File: src/rtl/d_mem_if.sv
// Request/acknowledge bundle between the bfcpu data port and the tape memory.
interface d_mem_if #(
  parameter int unsigned addr_width = 8,
  parameter int unsigned data_width = 8
);
  logic                  d_req;
  logic                  d_dir;
  logic [addr_width-1:0] d_addr;
  logic [data_width-1:0] d_wdata;
  logic                  d_clear;
  logic                  d_ack;
  logic [data_width-1:0] d_rdata;
  logic                  d_busy;

  modport master (
    output d_req, d_dir, d_addr, d_wdata, d_clear,
    input  d_ack, d_rdata, d_busy
  );

  modport slave (
    input  d_req, d_dir, d_addr, d_wdata, d_clear,
    output d_ack, d_rdata, d_busy
  );
endinterface

File: src/rtl/d_mem_ctrl.sv
// Data-tape memory for the bfcpu core: handshaked single-port RAM with
// configurable wait states and a zero-fill sweep after reset or on command.
module d_mem_ctrl #(
  parameter int unsigned d_addr_width   = 8,
  parameter int unsigned d_data_width   = 8,
  parameter int unsigned d_mem_length   = 64,
  parameter logic [3:0]  wait_states    = 4'd0,
  parameter bit          clear_on_reset = 1'b1
) (
  input  logic   clk,
  input  logic   rst_n,
  d_mem_if.slave bus
);
  localparam int unsigned    PTR_W     = (d_mem_length > 1) ? $clog2(d_mem_length) : 1;
  localparam logic [PTR_W-1:0] PTR_LAST = PTR_W'(d_mem_length - 1);
  localparam logic           DIR_WRITE = 1'b1;

  typedef enum logic [1:0] {S_CLEAR, S_IDLE, S_ACCESS, S_ACK} state_t;

  state_t                  r_state;
  logic [3:0]              r_cnt;
  logic [PTR_W-1:0]        r_ptr;
  logic [d_addr_width-1:0] r_addr;
  logic                    r_dir;
  logic [d_data_width-1:0] r_wdata;
  logic [d_data_width-1:0] r_rdata;
  logic                    r_ack;
  logic                    r_busy;
  logic [d_data_width-1:0] r_mem [d_mem_length];

  logic                    w_in_range;
  logic [PTR_W-1:0]        w_idx;
  logic                    w_op;
  logic                    w_mem_we;
  logic [PTR_W-1:0]        w_mem_idx;
  logic [d_data_width-1:0] w_mem_wdata;

  assign w_in_range  = (32'(r_addr) < d_mem_length);
  assign w_idx       = r_addr[PTR_W-1:0];
  assign w_op        = (r_state == S_ACCESS) && (r_cnt == 4'd0);
  // The sweep and the access path share the single RAM write port.
  assign w_mem_we    = (r_state == S_CLEAR) || (w_op && (r_dir == DIR_WRITE) && w_in_range);
  assign w_mem_idx   = (r_state == S_CLEAR) ? r_ptr : w_idx;
  assign w_mem_wdata = (r_state == S_CLEAR) ? '0 : r_wdata;

  // RAM array: deliberately outside the reset domain.
  always_ff @(posedge clk) begin
    if (w_mem_we) r_mem[w_mem_idx] <= w_mem_wdata;
  end

  always_ff @(posedge clk or negedge rst_n) begin
    if (!rst_n) begin
      r_state <= clear_on_reset ? S_CLEAR : S_IDLE;
      r_busy  <= clear_on_reset;
      r_cnt   <= '0;
      r_ptr   <= '0;
      r_addr  <= '0;
      r_dir   <= 1'b0;
      r_wdata <= '0;
      r_rdata <= '0;
      r_ack   <= 1'b0;
    end else begin
      r_ack <= 1'b0;
      case (r_state)
        S_CLEAR: begin
          if (r_ptr == PTR_LAST) begin
            r_ptr   <= '0;
            r_busy  <= 1'b0;
            r_state <= S_IDLE;
          end else begin
            r_ptr <= r_ptr + PTR_W'(1);
          end
        end
        S_IDLE: begin
          if (bus.d_clear) begin
            r_busy  <= 1'b1;
            r_state <= S_CLEAR;
          end else if (bus.d_req) begin
            r_addr  <= bus.d_addr;
            r_dir   <= bus.d_dir;
            r_wdata <= bus.d_wdata;
            r_cnt   <= wait_states;
            r_state <= S_ACCESS;
          end
        end
        S_ACCESS: begin
          if (r_cnt != 4'd0) begin
            r_cnt <= r_cnt - 4'd1;
          end else begin
            if (r_dir != DIR_WRITE) r_rdata <= w_in_range ? r_mem[w_idx] : '0;
            r_ack   <= 1'b1;
            r_state <= S_ACK;
          end
        end
        S_ACK:   r_state <= S_IDLE;
        default: r_state <= S_IDLE;
      endcase
    end
  end

  assign bus.d_ack   = r_ack;
  assign bus.d_rdata = r_rdata;
  assign bus.d_busy  = r_busy;
endmodule

File: src/flat_wrapper.sv
// flat-port wrapper written by rule: the top's interface ports become plain ports
module d_mem_ctrl_flat 
#(
  parameter int unsigned d_addr_width   = 8,
  parameter int unsigned d_data_width   = 8,
  parameter int unsigned d_mem_length   = 64,
  parameter logic [3:0]  wait_states    = 4'd0,
  parameter bit          clear_on_reset = 1'b1
)
  (clk, rst_n, bus_d_req, bus_d_dir, bus_d_addr, bus_d_wdata, bus_d_clear, bus_d_ack, bus_d_rdata, bus_d_busy);
  d_mem_if #(.addr_width(8), .data_width(8)) bus_i ();
  input  logic clk;
  input  logic rst_n;
  input wire logic [$bits(bus_i.d_req)-1:0] bus_d_req;
  input wire logic [$bits(bus_i.d_dir)-1:0] bus_d_dir;
  input wire logic [$bits(bus_i.d_addr)-1:0] bus_d_addr;
  input wire logic [$bits(bus_i.d_wdata)-1:0] bus_d_wdata;
  input wire logic [$bits(bus_i.d_clear)-1:0] bus_d_clear;
  output wire logic [$bits(bus_i.d_ack)-1:0] bus_d_ack;
  output wire logic [$bits(bus_i.d_rdata)-1:0] bus_d_rdata;
  output wire logic [$bits(bus_i.d_busy)-1:0] bus_d_busy;
  assign bus_i.d_req = bus_d_req;
  assign bus_i.d_dir = bus_d_dir;
  assign bus_i.d_addr = bus_d_addr;
  assign bus_i.d_wdata = bus_d_wdata;
  assign bus_i.d_clear = bus_d_clear;
  assign bus_d_ack = bus_i.d_ack;
  assign bus_d_rdata = bus_i.d_rdata;
  assign bus_d_busy = bus_i.d_busy;
  d_mem_ctrl #(.d_addr_width(d_addr_width), .d_data_width(d_data_width), .d_mem_length(d_mem_length), .wait_states(wait_states), .clear_on_reset(clear_on_reset)) u_core (.clk(clk), .rst_n(rst_n), .bus(bus_i));
endmodule
File: config.mk
export PLATFORM = asap7
export DESIGN_NAME = d_mem_ctrl_flat
export DESIGN_NICKNAME = d
export VERILOG_FILES = /design/src/rtl/d_mem_if.sv /design/src/rtl/d_mem_ctrl.sv /design/src/flat_wrapper.sv
export SDC_FILE = /design/constraint.sdc
export NUM_CORES = 1
export LEC_CHECK = 0
export BUFFER_PORTS_ARGS = -buffer_cell BUFx2_ASAP7_75t_R
export CAP_MARGIN = 10
export CORE_AREA = 1.2 1.2 29.1 29.3
export CORNER = BC
export DETAILED_ROUTE_END_ITERATION = 10
export DIE_AREA = 0 0 30.3 30.5
export HOLD_SLACK_MARGIN = 15.0
export PLACE_DENSITY_LB_ADDON = 0.08
export SETUP_SLACK_MARGIN = 50.0
export SYNTH_ARGS = -nofsm -noshare
export SYNTH_HDL_FRONTEND = slang
export SYNTH_SLANG_ARGS = --single-unit
File: constraint.sdc
# times in ps, capacitances in fF
create_clock -name clk -period 750 [get_ports clk]
set_input_delay 37.5 -clock clk [delete_from_list [all_inputs] [get_ports clk]]
set_output_delay 37.5 -clock clk [all_outputs]
set_load 0.5 [all_outputs]
==> results of run 1 <==
area by class of cell:
class                           count  area share, %
Clock inverter                      7         0.2046
Multi-Input combinational cell   1857          46.55
Tie cell                           39         0.4353
Inverter                          279          3.118
Timing Repair Buffer              140          2.768
Sequential cell                   551          41.87
Clock buffer                       49          3.136
Tap cell                          258          1.920
metal layers:
layer,part of all wire (%),vias to the layer above
M5,2.0,4
M6,0,0
M2,41,14221
M3,50,1143
M1,-,9654
M7,0,-
M4,7.1,124
tightest hold or removal path, delay by kind of cell:
| family | cells | cell delay [ps] |
|---|---|---|
| buffers and inverters | 5 | 61 |
| AO/OA/AOI/OAI | 1 | 14 |
cells by family after synthesis:
family          count (synthesis)  synth area share [%]
flops                         551                 42.69
compound gates                918                 25.23
simple gates                  934                 21.91
xor+xnor                        5                0.2086
buf+inv                       542                 9.951
other cells                     1               0.01138
through the flow:
| stage | instances | cell area (µm²) | power (mW) | setup slack, ps |
|---|---|---|---|---|
| 2_1_floorplan | 2989 | 386.0 | 1.121 | 503.0 |
| 3_5_place_dp | 3025 | 371.3 | 1.126 | 289.1 |
| 6_report | 3180 | 391.9 | 1.964 | 273.8 |
| 5_1_grt | 3180 | 391.9 | 2.002 | 259.5 |
| 4_1_cts | 3179 | 391.6 | 1.972 | 285.7 |
| 3_3_place_gp | 3025 | 371.3 | 1.126 | 291.1 |
power by group:
group          switching (mW)  total [mW]  internal, mW  leakage [nW]
Combinational         0.00682      0.0157       0.00870           187
Clock                   0.401       0.866         0.466          12.5
Sequential                  0        1.08          1.08          84.3
Total                   0.408        1.96          1.56           284
path summary, 6_finish.rpt:
kind / start / end / cells after the start
worst max-delay path: u_core.r_addr[2] / u_core.r_mem[53][3] / 6
worst min-delay path: bus_d_addr[2] / u_core.r_addr[2] / 6
worst max register to register: u_core.r_addr[2] / u_core.r_mem[53][3] / 6
worst min register to register: u_core.r_cnt[3] / u_core.r_cnt[3] / 1
max in group asynchronous: rst_n / u_core.bus.d_busy / 5
min in group asynchronous: rst_n / u_core.r_addr[6] / 5
timing repair:
action                    4_1_cts  5_1_grt
hold buffers                   98        0
setup buffers                   0        0
hold endpoints to repair       61        0
flip-flops by register name (all words and copies together), names as in the netlist:
| name | flops |
|---|---|
| u_core.r_mem | 512 |
| u_core.bus.d_ack | 1 |
| u_core.r_state | 2 |
| u_core.r_addr | 8 |
| u_core.bus.d_rdata | 8 |
| u_core.bus.d_busy | 1 |
| u_core.r_dir | 1 |
| u_core.r_cnt | 4 |
| u_core.r_wdata | 8 |
| u_core.r_ptr | 6 |
cells in the final DEF (no fill, tap or decap), types with 2 or more instances in the layout:
cell type,n
NAND2x1_ASAP7_75t_R,583
DFFHQNx1_ASAP7_75t_R,512
OA21x2_ASAP7_75t_R,322
INVx1_ASAP7_75t_R,278
OA211x2_ASAP7_75t_R,260
AO21x1_ASAP7_75t_R,255
NOR2x1_ASAP7_75t_R,221
BUFx2_ASAP7_75t_R,135
OA33x2_ASAP7_75t_R,65
OR3x1_ASAP7_75t_R,40
DFFASRHQNx1_ASAP7_75t_R,39
TIEHIx1_ASAP7_75t_R,39
BUFx16f_ASAP7_75t_R,29
AND2x4_ASAP7_75t_R,25
AND3x1_ASAP7_75t_R,17
AND4x1_ASAP7_75t_R,10
NOR2x2_ASAP7_75t_R,8
NAND2x2_ASAP7_75t_R,8
BUFx12_ASAP7_75t_R,8
AND2x2_ASAP7_75t_R,7
BUFx3_ASAP7_75t_R,7
AOI21x1_ASAP7_75t_R,6
OR3x2_ASAP7_75t_R,5
OR2x2_ASAP7_75t_R,5
INVx3_ASAP7_75t_R,5
BUFx8_ASAP7_75t_R,4
BUFx6f_ASAP7_75t_R,4
AO21x2_ASAP7_75t_R,3
OAI21x1_ASAP7_75t_R,3
XNOR2x2_ASAP7_75t_R,3
AOI211x1_ASAP7_75t_R,2
XOR2x2_ASAP7_75t_R,2
==> results.yml, run 1 <==
grt:
  grt_max_degree: 136
  grt.busiest_layer: "M2"
  m4_demand_to_capacity_share_in_global_routing_pct: 1.802
  grt_first_pass_wirelength_um: 12690
  gr-usage-m3_pct: 22.70
  grtUsageTotal_pct: 10.76
  first_global_vias: 21954
  grt_util_m2_pct: 25.94
  global_route.overflow_total: 0
placement:
  io_buffer_count: 30
  gp_congestion: 0.5900
  detailed_place_hpwl_um: 4993
cells_and_area:
  finalCoreUtilization_pct: 50.67
  antenna_diodes: 0
  multi_input_comb_area_um2: 182.4
  design.final.nets: 2919
  drive_above_1_share_pct: 31.25
  sequential_cell_area_um2: 164.1
  fill_count: 3946
  area_delta_synth_final_pct: 1.969
timing:
  max_slew_margin_pct: -14.20
  finalHoldWorstSlack_ps: 20.96
  finalSetupViolations: 0
  finalHoldViolations: 0
  final.setup_skew_ps: 13.69
  fmax_ghz: 2.100
  transition_time_at_the_pin_with_the_least_slew_margin_ps: 365.4
  finalSetupTns_ps: 0
  timing.final.max_slew_violations: 49
  grt_setup_unrepaired: "no"
  period_needed_ps: 476.2
  post-route-period-util_pct: 63.50
routing:
  drc: 0
  viasPerCell: 7.908
  m2_length_um: 3519
  final_routed_wire_length_divided_by_cell_count_um: 2.689
  route.m4.wl_um: 608
  m3WireLength_um: 4246
  initialDrtViolationCount: 710
  route.final.wire_length_um: 8551
  vias: 25146
  antenna_left: 0
  dr.pass1.iters: 4
clock_tree:
  tritoncts: "done"
  cts-htree-levels: 1
  tritoncts.num_buffers: 30
  max-clock-path-buffers: 3
  skew_pair_late_insertion_delay_ps: 84
  clock-root-buffer: "BUFx8_ASAP7_75t_R"
  cts.sinks: 551
  post_cts_resize_count: 0
  clkTransAtPathRegs_ps: 14
yosys:
  synth_top_area_share_pct: 38.85
  syn_inst: 2951
  synth_area_per_cell_um2: 0.1302
  cell_type_contributing_the_most_total_cell_area_after_synthesis: "DFFHQNx1_ASAP7_75t_R"
  synth.top_cells.by_area: "DFFHQNx1_ASAP7_75t_R (39%), NAND2x1_ASAP7_75t_R (13%), OA21x2_ASAP7_75t_R (8.6%)"
  yosys_most_used_dff: "DFFHQNx1_ASAP7_75t_R"
  synth_warnings: 1
  synth_sequential_area_ratio_pct: 42.69
  most_frequent_cells_after_synthesis: "NAND2x1_ASAP7_75t_R (583), DFFHQNx1_ASAP7_75t_R (512), OA21x2_ASAP7_75t_R (322)"
  ys_seq_elements: 551
  netlist_area_um2: 384.3
  post_synth_num_cell_types: 38
  async_flop_share_pct: 7.078
  most_common_cell_in_the_netlist: "NAND2x1_ASAP7_75t_R"
floorplanning:
  initial_core_util_pct: 49.69
  fp-row-count: 103
  ioPinCount: 31
  floorplan.die_area_um2: 924.2
  die_height_um: 30.50
  fp.coreArea_um2: 773.4
  die_w_um: 30.30
setup_path:
  setup.reg_to_reg.worst_slack_ps: 274
  setup.worst_path.start_class: "flip-flop"
  cp.buffers_inverters: 1
  crit_chain: "INVx2, AND3x1, NOR2x1, OR3x1, NAND2x1, OA21x2"
  timing.critical_path.slowest_stage_cell: "INVx2_ASAP7_75t_R"
  critPathArrivalTime_ps: 544
  type_of_the_worst_setup_path: "reg2reg"
  slowest_delay_ps: 118
  worst_path_dominant_cell_family: "simple AND/OR/NAND/NOR gates"
  critical_path.max_fanout: 67
  critical_path.endpoint_type: "flip-flop"
  worst_ep_required_time_ps: 817
outcome:
  failed_checks: "max-slew violations"
  outcome: "complete, but fails checks"
pwr:
  pwrdens_nw_per_um2: 5011
  ir_worst_vdd_v: 0.002498
  cellLeakagePower_nw: 283.6
hold_path:
  hold_path.class: "in2reg"
flow_run:
  max_cap_viol_count: 0
Power figures use the tool's default switching activity.
==> run 2: changes to the inputs <==
==> constraint.sdc (replaced) <==
# times in ps, capacitances in fF
create_clock -name clk -period 425 [get_ports clk]
set_input_delay 21.25 -clock clk [delete_from_list [all_inputs] [get_ports clk]]
set_output_delay 21.25 -clock clk [all_outputs]
set_load 0.5 [all_outputs]
==> run 2 against run 1 <==
Effect of this change: global-route usage is 0.22 points higher; first-iteration DRC count rose by 1.5%; core utilization up 0.65 points; clock-buffer cell count down 1; the run now ends clean; critical endpoint is now u_core.r_mem[45][3]; fmax is 37% higher; critical path type unchanged; sequential share of layout area shrank 0.53 points.
==> results.yml, run 2 (synthesized netlist as in run 1, its figures left out) <==
outcome:
  outcome: "finished, final reports clean"
floorplanning:
  ioPinCount: 31
  initial_core_util_pct: 49.69
  fp.coreArea_um2: 773.4
  fp-row-count: 103
  die_height_um: 30.50
  die_w_um: 30.30
  floorplan.die_area_um2: 924.2
timing:
  fmax_ghz: 2.870
  finalHoldWorstSlack_ps: 23.99
  transition_time_at_the_pin_with_the_least_slew_margin_ps: 161.9
  finalSetupViolations: 0
  grt_setup_unrepaired: "no"
  final.setup_skew_ps: 13.78
  period_needed_ps: 348.5
  max_slew_margin_pct: 49.41
  finalHoldViolations: 0
  finalSetupTns_ps: 0
  post-route-period-util_pct: 81.99
  timing.final.max_slew_violations: 0
clock_tree:
  tritoncts: "done"
  postCtsSetupRepairBufs: 0
  tritoncts.num_buffers: 30
  max-clock-path-buffers: 3
  cts-htree-levels: 1
  clock-root-buffer: "BUFx8_ASAP7_75t_R"
  cts.sinks: 551
  post_cts_resize_count: 0
  clkTransAtPathRegs_ps: 14
  skew_pair_late_insertion_delay_ps: 84
routing:
  dr.pass1.iters: 4
  final_routed_wire_length_divided_by_cell_count_um: 2.717
  viasPerCell: 7.923
  vias: 25561
  initialDrtViolationCount: 721
  drc: 0
  m2_length_um: 3568
  antenna_left: 0
  route.final.wire_length_um: 8765
  m3WireLength_um: 4345
  route.m4.wl_um: 652
cells_and_area:
  most-common-layout-cells: "NAND2x1_ASAP7_75t_R (583), DFFHQNx1_ASAP7_75t_R (512), OA21x2_ASAP7_75t_R (322)"
  antenna_diodes: 0
  finish.cell_count_without_fillers: 3226
  drive_above_1_share_pct: 32.31
  register_bank_with_the_most_flops: "u_core.r_mem"
  flip_flop_count_of_the_largest_register_all_copies_and_words_added: 512
  design.final.nets: 2965
  fill_count: 3825
  layout_commonest_cell: "NAND2x1_ASAP7_75t_R"
  area_delta_synth_final_pct: 3.285
placement:
  dpl.cell_count: 3049
  io_buffer_count: 30
  gp_congestion: 0.5552
  detailed_place_hpwl_um: 5291
grt:
  grt_max_degree: 94
  first_global_vias: 22478
  grtUsageTotal_pct: 10.98
  grt_first_pass_wirelength_um: 12920
  global_route.overflow_total: 0
pwr:
  pwrdens_nw_per_um2: 8925
  ir_worst_vdd_v: 0.005030
  cellLeakagePower_nw: 289.2
  totalPowerFinal_mw: 3.543
setup_path:
  setup.worst_path.start_class: "flip-flop"
  type_of_the_worst_setup_path: "reg2reg"
  worstRegToRegCells: 6
  critPathArrivalTime_ps: 416
  critical_path.max_fanout: 16
  worst_ep_required_time_ps: 492
  crit-reg2reg-launch: "u_core.r_state[1]"
  worst_setup_path_startpoint: "u_core.r_state[1]"
  critical_path.endpoint_type: "flip-flop"
hold_path:
  hold_path.class: "in2async"
flow_run:
  max_cap_viol_count: 0
run 2: layout make-up:
type | count | area, µm² | share of cell area [%]
well taps | 258 | 7.523 | 1.895
multi-input cells | 1857 | 182.4 | 45.96
flip-flops and latches | 551 | 164.1 | 41.34
inverters | 279 | 12.22 | 3.078
clock inverters | 8 | 1.006 | 0.2534
tie cells | 39 | 1.706 | 0.4297
clock buffers | 48 | 12.93 | 3.258
repair buffers | 186 | 15.06 | 3.794
run 2: power by group:
part / switching, mW / internal [mW]
clock network: 0.725 / 0.876
logic: 0.0141 / 0.0187
registers: 0 / 1.91
total: 0.739 / 2.80
run 2: worst paths after layout:
| kind | end | slack [ps] |
|---|---|---|
| setup / recovery | u_core.r_mem[45][3] | 77 |
| hold reg to reg | u_core.r_cnt[3] | 42 |
| min in group clk | u_core.r_dir | 29 |
| setup reg to reg | u_core.r_mem[45][3] | 77 |
| max in group asynchronous | u_core.bus.d_busy | 346 |
| hold / removal | u_core.bus.d_ack | 24 |
run 2: stage by stage:
stage / instance area, µm² / setup WS, ps / utilization, %
after floorplan: 386.0 / 178.0 / -
after global placement: 374.2 / 89.41 / 48.38
after detailed placement: 374.2 / 86.40 / 48.38
after CTS: 397.0 / 81.39 / 51.33
after global routing: 397.0 / 65.76 / 51.33
final: 397.0 / 76.55 / 51.33
run 2: repair_timing:
item,in CTS,in global routing
endpoints found under the setup margin,0,0
hold buffers,121,0
endpoints found under the hold margin,63,0
run 2: worst max-delay path: stages, from the launching register on:
cell                     delay (ps)
DFFASRHQNx1_ASAP7_75t_R          73
NAND2x1_ASAP7_75t_R              59
AND3x1_ASAP7_75t_R               25
NOR2x1_ASAP7_75t_R               50
OR3x1_ASAP7_75t_R                73
NAND2x1_ASAP7_75t_R              20
OA21x2_ASAP7_75t_R               18
run 2: layer usage:
| metal | vias up | part of all wire [%] | GRT usage (%) |
|---|---|---|---|
| M7 | - | 0 | 0 |
| M6 | 0 | 0 | 0 |
| M5 | 0 | 2.3 | 1.667 |
| M4 | 121 | 7.4 | 1.860 |
| M3 | 1268 | 50 | 23.07 |
| M2 | 14426 | 41 | 26.60 |
| M1 | 9746 | - | - |
==> run 3: changes to the inputs <==
--- a/config.mk
+++ b/config.mk
@@ -5,12 +5,13 @@
 export SDC_FILE = /design/constraint.sdc
 export NUM_CORES = 1
 export LEC_CHECK = 0
+export ABC_AREA = 1
 export BUFFER_PORTS_ARGS = -buffer_cell BUFx2_ASAP7_75t_R
 export CAP_MARGIN = 10
-export CORE_AREA = 1.2 1.2 29.1 29.3
+export CORE_AREA = 1.2 1.2 33.2 33.4
 export CORNER = BC
 export DETAILED_ROUTE_END_ITERATION = 10
-export DIE_AREA = 0 0 30.3 30.5
+export DIE_AREA = 0 0 34.4 34.6
 export HOLD_SLACK_MARGIN = 15.0
 export PLACE_DENSITY_LB_ADDON = 0.08
 export SETUP_SLACK_MARGIN = 50.0
==> constraint.sdc (replaced) <==
# times in ps, capacitances in fF
create_clock -name clk -period 300 [get_ports clk]
set_input_delay 15 -clock clk [delete_from_list [all_inputs] [get_ports clk]]
set_output_delay 15 -clock clk [all_outputs]
set_load 0.5 [all_outputs]
==> run 3 against run 2 <==
Effect of this change: clock power rose by 47%; routed wire length rose by 41%; worst hold slack got worse by 8.8 ps; critical path type unchanged; register-to-register slack worse by 72 ps; highest routed layer unchanged; clock-buffer cell count increased by 6; largest power group unchanged; critical path depth up 1; global-route usage grew 0.68 points.
==> results.yml, run 3 <==
setup_path:
  worst_ep_required_time_ps: 356
  slowest_delay_ps: 51
  worst_path_most_repeated_cell: "OAI21x1_ASAP7_75t_R"
  critical_path.endpoint_type: "flip-flop"
  cp.buffers_inverters: 2
  critical_path.max_fanout: 41
  crit_chain: "INVx2, BUFx6f, AOI21x1, OAI21x1, NAND2x1, OAI21x1, OAI21x1"
  critPathArrivalTime_ps: 351
  setup.worst_path.start_class: "flip-flop"
  timing.critical_path.slowest_stage_cell: "DFFASRHQNx1_ASAP7_75t_R"
  worst_path_dominant_cell_family: "compound AO/OA/AOI/OAI gates"
  type_of_the_worst_setup_path: "reg2reg"
timing:
  finalSetupTns_ps: 0
  finalHoldWorstSlack_ps: 15.18
  max_slew_margin_pct: 3.234
  fmax_ghz: 3.387
  timing.final.max_slew_violations: 0
  final.setup_skew_ps: 8.173
  post-route-period-util_pct: 98.43
  finalHoldViolations: 0
  grt_setup_unrepaired: "yes"
  finalSetupViolations: 0
  transition_time_at_the_pin_with_the_least_slew_margin_ps: 309.7
  period_needed_ps: 295.3
clock_tree:
  cts-htree-levels: 2
  clock-root-buffer: "BUFx8_ASAP7_75t_R"
  skew_pair_late_insertion_delay_ps: 74
  tritoncts.num_buffers: 34
  clkTransAtPathRegs_ps: 14
  tritoncts: "done"
  cts.sinks: 551
  max-clock-path-buffers: 3
grt:
  grt_first_pass_wirelength_um: 17570
  global_route.overflow_total: 0
  first_global_vias: 30373
  grt_util_m2_pct: 27.82
  grt_max_degree: 77
  gr-usage-m3_pct: 25.31
  m4_demand_to_capacity_share_in_global_routing_pct: 1.512
  grtUsageTotal_pct: 11.66
  grt.busiest_layer: "M2"
yosys:
  synth_compound_gate_area_share_pct: 16.08
  ys_seq_elements: 551
  post_synth_num_cell_types: 30
  synth_sequential_area_ratio_pct: 32.30
  syn_inst: 3904
  async_flop_share_pct: 7.078
  combinational_family_with_the_most_area_after_synthesis: "simple AND/OR/NAND/NOR gates"
  cell_type_contributing_the_most_total_cell_area_after_synthesis: "DFFHQNx1_ASAP7_75t_R"
  synth_top_area_share_pct: 29.39
  netlist_area_um2: 508.0
  most_common_cell_in_the_netlist: "NAND2x1_ASAP7_75t_R"
  synth.top_cells.by_area: "DFFHQNx1_ASAP7_75t_R (29%), NAND2x1_ASAP7_75t_R (20%), NAND3x1_ASAP7_75t_R (15%)"
  synth_area_per_cell_um2: 0.1301
  synthSimpleGateAreaFrac_pct: 41.02
  most_frequent_cells_after_synthesis: "NAND2x1_ASAP7_75t_R (1156), DFFHQNx1_ASAP7_75t_R (512), NAND3x1_ASAP7_75t_R (472)"
  yosys_most_used_dff: "DFFHQNx1_ASAP7_75t_R"
  synth-adder-area-share_pct: 0
  yosys.area_share.xor_xnor_pct: 0.1579
  synth_warnings: 1
routing:
  vias: 34548
  route.m4.wl_um: 917
  route.final.wire_length_um: 12370
  viasPerCell: 7.415
  m2_length_um: 4778
  drc: 0
  dr.pass1.iters: 6
  initialDrtViolationCount: 561
  m3WireLength_um: 6448
  antenna_left: 0
  final_routed_wire_length_divided_by_cell_count_um: 2.656
pwr:
  share_seq_of_total_power_pct: 53.0
  internal_power_mw: 3.993
  combinationalPowerShare_pct: 0.9
  totalPowerFinal_mw: 5.100
  cellLeakagePower_nw: 464.3
  power.net_switching_mw: 1.106
  swShare_pct: 21.69
  ir_worst_vdd_v: 0.007605
  pwrdens_nw_per_um2: 8479
  p_clk_share_pct: 46.1
hold_path:
  hold_path.class: "in2async"
placement:
  io_buffer_count: 30
  detailed_place_hpwl_um: 7501
  gp_congestion: 0.5767
outcome:
  outcome: "finished, final reports clean"
flow_run:
  max_cap_viol_count: 0
cells_and_area:
  layout_commonest_cell: "NAND2x1_ASAP7_75t_R"
  most-common-layout-cells: "NAND2x1_ASAP7_75t_R (1086), DFFHQNx1_ASAP7_75t_R (512), NAND3x1_ASAP7_75t_R (437)"
  design.final.nets: 4358
  register_bank_with_the_most_flops: "u_core.r_mem"
  flip_flop_count_of_the_largest_register_all_copies_and_words_added: 512
  drive_above_1_share_pct: 24.13
  antenna_diodes: 0
  area_delta_synth_final_pct: 18.40
floorplanning:
  floorplan.die_area_um2: 1190
  ioPinCount: 31
  die_height_um: 34.60
  die_w_um: 34.40
  initial_core_util_pct: 49.96
  fp.coreArea_um2: 1017
  fp-row-count: 118
## run 3: changes by cell type after synthesis, sizes merged, moves of 85 or more
cell,delta
NAND3,+512
OAI21,+140
OA211,-260
NAND2,+621
NOR2,-134
OA21,-298
INV,+85
AOI21,+219
AO21,+99
## run 3: worst reg2reg max path: stages, from the launching register on
cell,delay (ps)
DFFASRHQNx1_ASAP7_75t_R,51
INVx2_ASAP7_75t_R,8
BUFx6f_ASAP7_75t_R,18
AOI21x1_ASAP7_75t_R,138
OAI21x1_ASAP7_75t_R,16
NAND2x1_ASAP7_75t_R,20
OAI21x1_ASAP7_75t_R,13
OAI21x1_ASAP7_75t_R,15
## run 3: area by class of cell
cell class	count	area, µm²
Clock buffer	54	13.52
Clock inverter	8	0.8019
Fill cell	5089	415.3
Inverter	364	16.20
Multi-Input combinational cell	2651	303.2
Sequential cell	551	164.1
Tap cell	296	8.631
Tie cell	39	1.706
Timing Repair Buffer	696	93.28
## run 3: metal layers
metal,part of all wire (%),up-vias
M1,-,13157
M7,0,-
M3,52,1559
M4,7.4,122
M5,1.9,0
M6,0,0
M2,39,19710
## run 3: power by group through the flow
| stage | logic (mW) | registers (mW) | clock network, mW |
|---|---|---|---|
| final | 0.0449 | 2.70 | 2.35 |
| after global routing | 0.0469 | 2.70 | 2.44 |
| after CTS | 0.0436 | 2.71 | 2.36 |
| after detailed placement | 0.0168 | 2.79 | 0 |
| after global placement | 0.0166 | 2.79 | 0 |
| after floorplan | 0.00574 | 2.79 | 0 |
## run 3: cell families (layout without fill, tap and decap cells)
group | count (synthesis) | in the layout
simple gates | 1857 | 1862
buf+inv | 706 | 1122
compound gates | 784 | 784
xor+xnor | 5 | 5
flops | 551 | 551
other cells | 1 | 39
## run 3: metrics by stage
| stage | worst slack, ps | std cells | area [µm²] | utilization, % |
|---|---|---|---|---|
| after floorplan | 53.22 | 3942 | 509.7 | - |
| after CTS | 39.67 | 4479 | 564.8 | 55.55 |
| after detailed placement | 11.98 | 4169 | 515.4 | 50.69 |
| final | 4.711 | 4659 | 601.5 | 59.15 |
| after global routing | 15.54 | 4659 | 601.5 | 59.15 |
| after global placement | 12.77 | 4169 | 515.4 | 50.69 |
## run 3: worst paths after layout
kind / startpoint / end / slack, ps / cells after the start
max in group asynchronous: rst_n / u_core.bus.d_busy / 217 / 6
setup / recovery: u_core.r_addr[3] / u_core.bus.d_rdata[5] / 5 / 7
min in group clk: bus_d_wdata[3] / u_core.r_wdata[3] / 27 / 8
hold reg to reg: u_core.r_cnt[1] / u_core.r_cnt[1] / 40 / 1
hold / removal: rst_n / u_core.r_wdata[4] / 15 / 6
setup reg to reg: u_core.r_addr[3] / u_core.bus.d_rdata[5] / 5 / 7
## run 3: what timing repair did
item                                    CTS  global route
hold buffers                            110             0
endpoints found under the setup margin  520           509
hold endpoints to repair                 63             0
pin swaps                               112           386
resized for setup                       202           337
cloned                                   16            35
setup buffers                           122           145
